`src/rtl/button_pkg.sv`:
```
// Shared event-code definitions for the button event path: debouncer users,
// the scheduler and downstream consumers all agree on these encodings.
package button_pkg;

  typedef enum logic [1:0] {
    PRESS   = 2'd0,
    RELEASE = 2'd1,
    LONG    = 2'd2
  } evt_code_e;

  localparam int EVT_ID_W = 3;

  // Index successor with wrap-around, used to rotate the round-robin pointer.
  function automatic int wrap_inc(input int idx, input int n);
    return (idx + 1 >= n) ? 0 : idx + 1;
  endfunction

endpackage

```
`src/rtl/rr_arbiter.sv`:
```
// Rotating-priority search: first requester at or after ptr wins.
// Purely combinational; the caller owns and advances the pointer.
module rr_arbiter #(
  parameter  int N  = 4,
  localparam int IW = $clog2(N)
) (
  input  logic [N-1:0]  req,
  input  logic [IW-1:0] ptr,
  output logic [N-1:0]  grant,
  output logic [IW-1:0] idx,
  output logic          any
);

  // NOTE: every output gets a default before the loop so no path leaves it
  // unassigned; otherwise synthesis infers a latch.
  always_comb begin
    int cand;
    grant = '0;
    idx   = '0;
    any   = 1'b0;
    cand  = 0;
    for (int k = 0; k < N; k++) begin
      cand = int'(ptr) + k;
      if (cand >= N) cand = cand - N;
      if (!any && req[cand]) begin
        any         = 1'b1;
        grant[cand] = 1'b1;
        idx         = IW'(cand);
      end
    end
  end

endmodule

```
`src/rtl/button_event_scheduler.sv`:
```
// Collects press/release/long-press events from debounced buttons, merges
// repeats per button, and presents them one at a time on a valid/ready port.
module button_event_scheduler
  import button_pkg::*;
#(
  parameter int NUM_BTN    = 4,
  parameter int LONG_TICKS = 200
) (
  input  logic               clk,
  input  logic               rst,
  input  logic               tick,
  input  logic [NUM_BTN-1:0] btn_rising,
  input  logic [NUM_BTN-1:0] btn_falling,
  output logic               evt_valid,
  input  logic               evt_ready,
  output logic [2:0]         evt_id,
  output logic [1:0]         evt_code,
  output logic               overflow
);

  localparam int IW = $clog2(NUM_BTN);
  localparam int CW = $clog2(LONG_TICKS + 1);
  localparam logic [CW-1:0] CNT_MAX  = CW'(LONG_TICKS);
  localparam logic [CW-1:0] CNT_LAST = CW'(LONG_TICKS - 1);

  logic [NUM_BTN-1:0] pend_press, pend_rel, pend_long;
  logic [NUM_BTN-1:0] held;
  logic [CW-1:0]      hold_cnt [NUM_BTN];
  logic [IW-1:0]      rr_ptr;

  logic [NUM_BTN-1:0] long_set, req, grant;
  logic [NUM_BTN-1:0] clr_press, clr_rel, clr_long;
  logic [IW-1:0]      win_idx;
  logic               win_any, load_en, do_load, ovf_next;
  evt_code_e          win_code;

  // Long fires on the tick that brings the counter to its ceiling; a
  // simultaneous edge pulse restarts the hold instead.
  always_comb begin
    long_set = '0;
    for (int i = 0; i < NUM_BTN; i++)
      long_set[i] = tick && held[i] && !btn_rising[i] && !btn_falling[i]
                    && (hold_cnt[i] == CNT_LAST);
  end

  assign req = pend_press | pend_rel | pend_long;

  rr_arbiter #(.N(NUM_BTN)) u_arb (
    .req   (req),
    .ptr   (rr_ptr),
    .grant (grant),
    .idx   (win_idx),
    .any   (win_any)
  );

  assign load_en = !evt_valid || evt_ready;
  assign do_load = load_en && win_any;

  always_comb begin
    win_code  = RELEASE;
    clr_press = '0;
    clr_rel   = '0;
    clr_long  = '0;
    if (|(grant & pend_press))     win_code = PRESS;
    else if (|(grant & pend_long)) win_code = LONG;
    if (do_load) begin
      unique case (win_code)
        PRESS:   clr_press = grant;
        LONG:    clr_long  = grant;
        default: clr_rel   = grant;
      endcase
    end
  end

  // A set landing on a bit being cleared this edge is a fresh event, not a merge.
  assign ovf_next = |((btn_rising  & pend_press & ~clr_press) |
                      (btn_falling & pend_rel   & ~clr_rel)   |
                      (long_set    & pend_long  & ~clr_long));

  // NOTE: state registers use non-blocking assignments so every flop samples
  // the pre-edge values regardless of statement order.
  always_ff @(posedge clk or posedge rst) begin
    if (rst) begin
      pend_press <= '0;
      pend_rel   <= '0;
      pend_long  <= '0;
      held       <= '0;
    end else begin
      pend_press <= (pend_press & ~clr_press) | btn_rising;
      pend_rel   <= (pend_rel   & ~clr_rel)   | btn_falling;
      pend_long  <= (pend_long  & ~clr_long)  | long_set;
      held       <= (held | btn_rising) & ~btn_falling;
    end
  end

  // NOTE: the hold counters are individual flops, not a RAM, so each one is
  // cleared by reset; a stale count would otherwise fake a long press.
  always_ff @(posedge clk or posedge rst) begin
    if (rst) begin
      for (int i = 0; i < NUM_BTN; i++) hold_cnt[i] <= '0;
    end else begin
      for (int i = 0; i < NUM_BTN; i++) begin
        if (btn_rising[i] || btn_falling[i])
          hold_cnt[i] <= '0;
        else if (tick && held[i] && hold_cnt[i] != CNT_MAX)
          hold_cnt[i] <= hold_cnt[i] + 1'b1;
      end
    end
  end

  always_ff @(posedge clk or posedge rst) begin
    if (rst) begin
      evt_valid <= 1'b0;
      evt_id    <= '0;
      evt_code  <= '0;
      rr_ptr    <= '0;
      overflow  <= 1'b0;
    end else begin
      overflow <= ovf_next;
      if (do_load) begin
        evt_valid <= 1'b1;
        evt_id    <= 3'(win_idx);
        evt_code  <= win_code;
        rr_ptr    <= IW'(wrap_inc(int'(win_idx), NUM_BTN));
      end else if (load_en) begin
        evt_valid <= 1'b0;
      end
    end
  end

endmodule

```
`config.mk`:
```
export PLATFORM = ihp-sg13g2
export DESIGN_NAME = button_event_scheduler
export DESIGN_NICKNAME = d
export VERILOG_FILES = /design/src/rtl/button_pkg.sv /design/src/rtl/rr_arbiter.sv /design/src/rtl/button_event_scheduler.sv
export SDC_FILE = /design/constraint.sdc
export NUM_CORES = 1
export LEC_CHECK = 0
export ABC_CLOCK_PERIOD_IN_PS = 1760
export BUFFER_PORTS_ARGS = -buffer_cell sg13g2_buf_1
export CAP_MARGIN = 0
export CORE_MARGIN = 20
export CORE_UTILIZATION = 40
export CTS_CLUSTER_DIAMETER = 100
export DETAILED_ROUTE_END_ITERATION = 7
export REMOVE_ABC_BUFFERS = 1
export SYNTH_ARGS = -nofsm -noshare
export SYNTH_HDL_FRONTEND = slang
export SYNTH_SLANG_ARGS = --single-unit
export TNS_END_PERCENT = 1
```
`constraint.sdc`:
```
create_clock -name clk -period 1.76 [get_ports clk]
set_input_delay 0 -clock clk [delete_from_list [all_inputs] [get_ports clk]]
set_output_delay 0 -clock clk [all_outputs]
set_load 0.03 [all_outputs]
```
==> impl_metrics.ini, run 1 <==
[setup_path]
reg2reg_slack_ps = 140
crit_path_top_delay_cell = and4_1
crit_chain = or3_1, o21ai_1, nand3_1, and4_1, nand2_2, or4_1, a22oi_1, nand4_1
critPathMaxStageDelay_ps = 260
cp_max_fo = 8
crit_path_end_kind = flip-flop
crit_arrival_ps = 1730
required_ps = 1870
setup.worst_path.class = reg -> reg
startpoint_type = flip-flop

[grt]
grt_pass1_wl_um = 14490
grt_max_degree = 9
grt_use_total_pct = 5.196
grt_pass1_vias = 2446
grt.overflow.total = 0
antenna_found_initial = 0

[finish]
drive_gt1_share_pct = 3.385
fin_nets = 398
instances_no_fill = 384
diodes = 0
final_core_util_pct = 44.70
final.fill_count = 808
syn_to_final_growth_pct = 8.275

[synth]
ys.flop_type = dfrbpq_1
avgSynthCellArea_um2 = 15.99
ys_types = 34
synthesis.area_um2 = 5438
synth-seq-cells = 56
synthCells = 340
synth_warnings = 1
seq_area_frac_synth_pct = 50.45

[sta]
final-hold-violation-count = 0
slew_violations = 0
fanout_violations = 0
relSlewSlack_pct = 86.70
fin_skew_ps = 12.72
max_freq_mhz = 616.5
period_share_pct = 92.17
rsz0062_at_grt = false
setup_viol = 0
period_needed_ps = 1622
tightest_slew_ps = 333.5
fin_hold_ws_ps = 54.57
fin_setup_tns_ps = 0

[floorplan]
die_w_um = 156.6
taps = 0
die-area_um2 = 24520
core_um2 = 13170
die_h_um = 156.6
core.rowCount = 30
initial_utilization_pct = 41.28
io_pins = 19

[drt]
routed_wl_um = 8808
drc = 0
drt_pass1_iterations = 4
first_iter_violations = 161
vias_per_cell = 6.250
antenna_left = 0
vias = 2400
post_drt_wl_per_cell_um = 22.94

[clocking]
insertion_delay_ps = 240
clk_pin_slew_ps = 60
clk_path_buf_depth = 2
clockRootBuffer = buf_4
htreeDepth = 3
cts_tree = done
numCtsBuffers = 9
numClockSinks = 56
cts_resized = 0

[placement]
port_buffers = 17
placedCellCount = 363
place_congestion = 0.4737
dp_hpwl_um = 6507

[power]
powerDensity_nw_per_um2 = 452.2
power_leakage_uw = 0.4743
irDropWorstVdd_v = 0.004460

[outcome]
outcome = finished, final reports clean

[hold_path]
hold_path.class = in -> reg

[flow_run]
max_cap_viol_count = 0
==> timing repair <==
action / CTS / global route
setup buffers: 0 / 0
hold buffers: 12 / 0
endpoints found under the setup margin: 0 / 0
endpoints found under the hold margin: 12 / 0
==> worst paths after layout <==
| path | start | to | cells after the start |
|---|---|---|---|
| setup / recovery | pend_long[0]$_DFF_PP0_ | overflow$_DFF_PP0_ | 8 |
| hold / removal | evt_ready | evt_valid$_DFFE_PP0P_ | 3 |
| setup reg to reg | pend_long[0]$_DFF_PP0_ | overflow$_DFF_PP0_ | 8 |
| hold reg to reg | evt_code[1]$_DFFE_PP0P_ | evt_code[1]$_DFFE_PP0P_ | 1 |
| max in group asynchronous | rst | held[2]$_DFF_PP0_ | 4 |
| min in group asynchronous | rst | held[0]$_DFF_PP0_ | 2 |
==> registers in the layout, summed over array words and instances (netlist names) <==
register / cells
hold_cnt: 32
held: 4
pend_long: 4
pend_press: 4
pend_rel: 4
evt_code: 2
evt_id: 2
rr_ptr: 2
evt_valid: 1
overflow: 1
==> per-layer routing <==
metal,up-vias,global-route usage (%),wire length (um)
Metal1,1284,-,-
Metal2,1066,13.93,4903
Metal3,44,7.617,3576
Metal4,6,0,259
Metal5,-,0,69
==> cells in the mapped netlist (8+ instances only) <==
| library cell | instances | share of area (%) |
|---|---|---|
| a21o_1 | 11 | 2.6 |
| a21oi_1 | 8 | 1.3 |
| a22oi_1 | 8 | 1.6 |
| and2_1 | 8 | 1.3 |
| dfrbpq_1 | 56 | 50 |
| inv_1 | 18 | 1.8 |
| nand2_1 | 24 | 3.2 |
| nand3_1 | 25 | 4.2 |
| nand4_1 | 10 | 2.0 |
| nor2_1 | 58 | 7.7 |
| nor3_1 | 12 | 2.0 |
| o21ai_1 | 18 | 3.0 |
| or2_1 | 8 | 1.3 |
| xnor2_1 | 20 | 5.3 |
| xor2_1 | 8 | 2.1 |
==> cells in the final DEF (no fill, tap or decap), types with 3 or more instances in the layout <==
master and n:
and4_1 3, nor2_1 58, buf_1 36, xnor2_1 20, o21ai_1 18, dlygate4sd3_1 12, or2_1 8, nand2_1 24
a22oi_1 8, nor3_1 12, and3_1 3, a21oi_1 8, and2_1 8, nand3_1 25, nor4_1 6, a21o_1 11
dfrbpq_1 56, or3_1 5, nand4_1 10, nand2b_1 4, xor2_1 8, inv_1 18, nor2b_1 5, buf_4 9
==> through the flow <==
| step | setup slack (ps) | cell area, um^2 | power (uW) |
|---|---|---|---|
| global route | 71.86 | 5888 | 2773 |
| detailed placement | 204.5 | 5561 | 2213 |
| CTS | 174.9 | 5888 | 2685 |
| finish | 137.8 | 5888 | 2662 |
| global placement | 207.2 | 5561 | 2211 |
| floorplan | 369.0 | 5300 | 2104 |
==> power by group <==
part | internal, uW | total, uW | switching [uW]
logic | 149 | 384 | 234
registers | 1780 | 1830 | 46.3
clock network | 189 | 452 | 263
==> critical path: cells and delay by family, from the launching register on <==
family,cells,cell delay (ps)
AO/OA/AOI/OAI,2,240
flip-flops,1,240
AND/OR/NAND/NOR,6,1000
==> layout make-up <==
cell class / instances / area (um^2) / area share (%)
repair buffers: 48 / 457.2 / 7.766
flip-flops and latches: 56 / 2743 / 46.59
inverters: 19 / 105.2 / 1.787
clock buffers: 9 / 130.6 / 2.219
multi-input cells: 251 / 2444 / 41.51
tie cells: 1 / 7.258 / 0.1233
==> logic make-up after synthesis <==
group | Yosys count | synth area share, %
AND/OR/NAND/NOR | 176 | 28.36
flip-flops | 56 | 50.45
AO/OA/AOI/OAI | 46 | 8.770
buffers and inverters | 32 | 4.471
XOR/XNOR | 28 | 7.475
multiplexers | 1 | 0.3337
other | 1 | 0.1335
No activity file was read; power rests on OpenSTA's default activity.
==> inputs of run 2 (changes only) <==
--- a/config.mk
+++ b/config.mk
@@ -15,5 +15,6 @@
 export REMOVE_ABC_BUFFERS = 1
 export SYNTH_ARGS = -nofsm -noshare
 export SYNTH_HDL_FRONTEND = slang
+export SYNTH_HIERARCHICAL = 1
 export SYNTH_SLANG_ARGS = --single-unit
 export TNS_END_PERCENT = 1
==> impl_metrics.ini, run 2 <==
[grt]
grt_use_total_pct = 4.782
antenna_found_initial = 0
grt_max_degree = 9
grt.overflow.total = 0
grt_pass1_wl_um = 13380
grt_pass1_vias = 2354

[synth]
yosysMostFrequentCell = dfrbpq_1
synth_comb_area_leader = simple AND/OR/NAND/NOR gates
yosysTopAreaCellShare_pct = 52.56
synth_xor_xnor_area_share_pct = 8.064
seq_area_frac_synth_pct = 52.56
ys.flop_type = dfrbpq_1
synth_largest_area_cell = dfrbpq_1
synth_warnings = 4
synth_area_leaders = dfrbpq_1 53%, nor2_1 6.7%, xnor2_1 5.8%, nand3_1 3.5%, a21o_1 3.2%
ys_types = 31
yosys.area_share.simple_pct = 25.97
avgSynthCellArea_um2 = 17.00
synth-seq-cells = 56
synthMuxAreaShare_pct = 1.043
synth_compound_area_share_pct = 8.200
synthTopCellsByCount = 56 x dfrbpq_1, 48 x nor2_1, 22 x inv_1
synthCells = 307
synthesis.area_um2 = 5220

[floorplan]
die_w_um = 154.2
die_h_um = 154.2
initial_utilization_pct = 41.86
io_pins = 19
core_um2 = 12470
die-area_um2 = 23790
core.rowCount = 29
taps = 0

[setup_path]
cp_max_fo = 6
crit_arrival_ps = 1850
crit_path_end_kind = flip-flop
startpoint_type = flip-flop
required_ps = 1880
setup.worst_path.class = reg -> reg

[placement]
place_congestion = 0.4871
dpl_cell_area_um2 = 5411
port_buffers = 17
dp_hpwl_um = 5915
pre_cts_ws_ps = -6.895
placedCellCount = 337

[finish]
drive_gt1_share_pct = 7.923
top_register = hold_cnt
fin_nets = 380
layout_common_cells = 56 x dfrbpq_1, 48 x nor2_1, 41 x buf_1
final_common_cell = dfrbpq_1
instances_no_fill = 366
largest_reg_flops = 32
diodes = 0
syn_to_final_growth_pct = 11.51
finish.instance_area_um2 = 5821

[clocking]
clk_pin_slew_ps = 50
clk_path_buf_depth = 2
htreeDepth = 3
numCtsBuffers = 9
numClockSinks = 56
cts_tree = done
clockRootBuffer = buf_4
insertion_delay_ps = 230

[hold_path]
hold_path.class = in -> reg

[drt]
antenna_left = 0
drc = 0
routed_wl_um = 7922
first_iter_violations = 91
post_drt_wl_per_cell_um = 21.64
vias = 2270
vias_per_cell = 6.202
drt_pass1_iterations = 4

[flow_run]
max_cap_viol_count = 0

[sta]
fin_hold_ws_ps = 58.54
max_freq_mhz = 576.9
tightest_slew_ps = 246.9
period_needed_ps = 1733
worst_slack_ps = 26.59
setup_viol = 0
final-hold-violation-count = 0
relSlewSlack_pct = 90.15
fin_skew_ps = 3.261
slew_violations = 0
fanout_violations = 0
period_share_pct = 98.49

[power]
power_uw = 2829
p_sw_uw = 585.0
seqPwrFrac_pct = 66.3
power.share.clock_pct = 15.7
powerDensity_nw_per_um2 = 486.1
power_leakage_uw = 0.4385
p_sw_share_pct = 20.68
p_int_uw = 2244
pwr-share-comb_pct = 18.0
irDropWorstVdd_v = 0.01126

[outcome]
outcome = finished, final reports clean
-- run 2: routing by layer --
metal	routed length, um	vias to the layer above	share of wire (%)	GRT usage, %
Metal5	0	-	0	0
Metal4	137	0	1.7	0
Metal3	3571	30	45	7.555
Metal2	4214	1039	53	12.11
Metal1	-	1201	-	-
-- run 2: stage by stage --
step | utilization [%] | TNS, ps
after detailed placement | 43.39 | -6.895
after floorplan | - | 0
after global routing | 46.68 | -50.98
after global placement | 43.39 | 0
after CTS | 46.18 | 0
final | 46.68 | 0
-- run 2: final timing paths --
kind	from	to	slack, ps	cells past startpoint
min in group asynchronous	rst	held[3]$_DFF_PP0_	70	2
hold reg to reg	evt_code[1]$_DFFE_PP0P_	evt_code[1]$_DFFE_PP0P_	290	2
hold / removal	evt_ready	evt_valid$_DFFE_PP0P_	60	3
setup / recovery	pend_press[0]$_DFF_PP0_	overflow$_DFF_PP0_	30	9
max in group asynchronous	rst	hold_cnt[16]$_DFFE_PP0P_	1210	4
setup reg to reg	pend_press[0]$_DFF_PP0_	overflow$_DFF_PP0_	30	9
-- run 2: what timing repair did --
item / CTS / global route
gates resized for setup: 0 / 8
setup buffers: 3 / 5
endpoints found under the setup margin: 1 / 1
endpoints found under the hold margin: 12 / 0
pin swaps: 1 / 9
hold buffers: 12 / 0
-- run 2: logic make-up (layout without fill, tap and decap cells) --
logic type	Yosys count	in the layout
multiplexers	3	3
XOR/XNOR	29	29
flip-flops	56	56
buffers and inverters	30	89
other	1	1
AO/OA/AOI/OAI	40	40
AND/OR/NAND/NOR	148	148
-- run 2: cell type report --
type / instances / area, um^2
inverters: 23 / 130.6
flip-flops and latches: 56 / 2743
clock buffers: 9 / 130.6
tie cells: 1 / 7.258
fillers: 742 / 6650
multi-input cells: 220 / 2279
repair buffers: 57 / 529.8
-- run 2: power by group through the flow --
| stage | clock [uW] | sequential, uW | combinational, uW |
|---|---|---|---|
| 6_report | 445 | 1880 | 510 |
| 5_1_grt | 511 | 1880 | 560 |
| 3_3_place_gp | 0 | 1900 | 451 |
| 2_1_floorplan | 0 | 1930 | 283 |
| 4_1_cts | 468 | 1870 | 481 |
| 3_5_place_dp | 0 | 1900 | 449 |
-- run 2: worst max-delay path, stage by stage, from the launching register on --
cell and delay [ps]:
dfrbpq_1 210, or3_1 230, a21o_1 140, a221oi_1 250, a22oi_1 180, nand2_2 80, nand4_1 140, nand3_1 100
nand4_1 120, or4_1 170
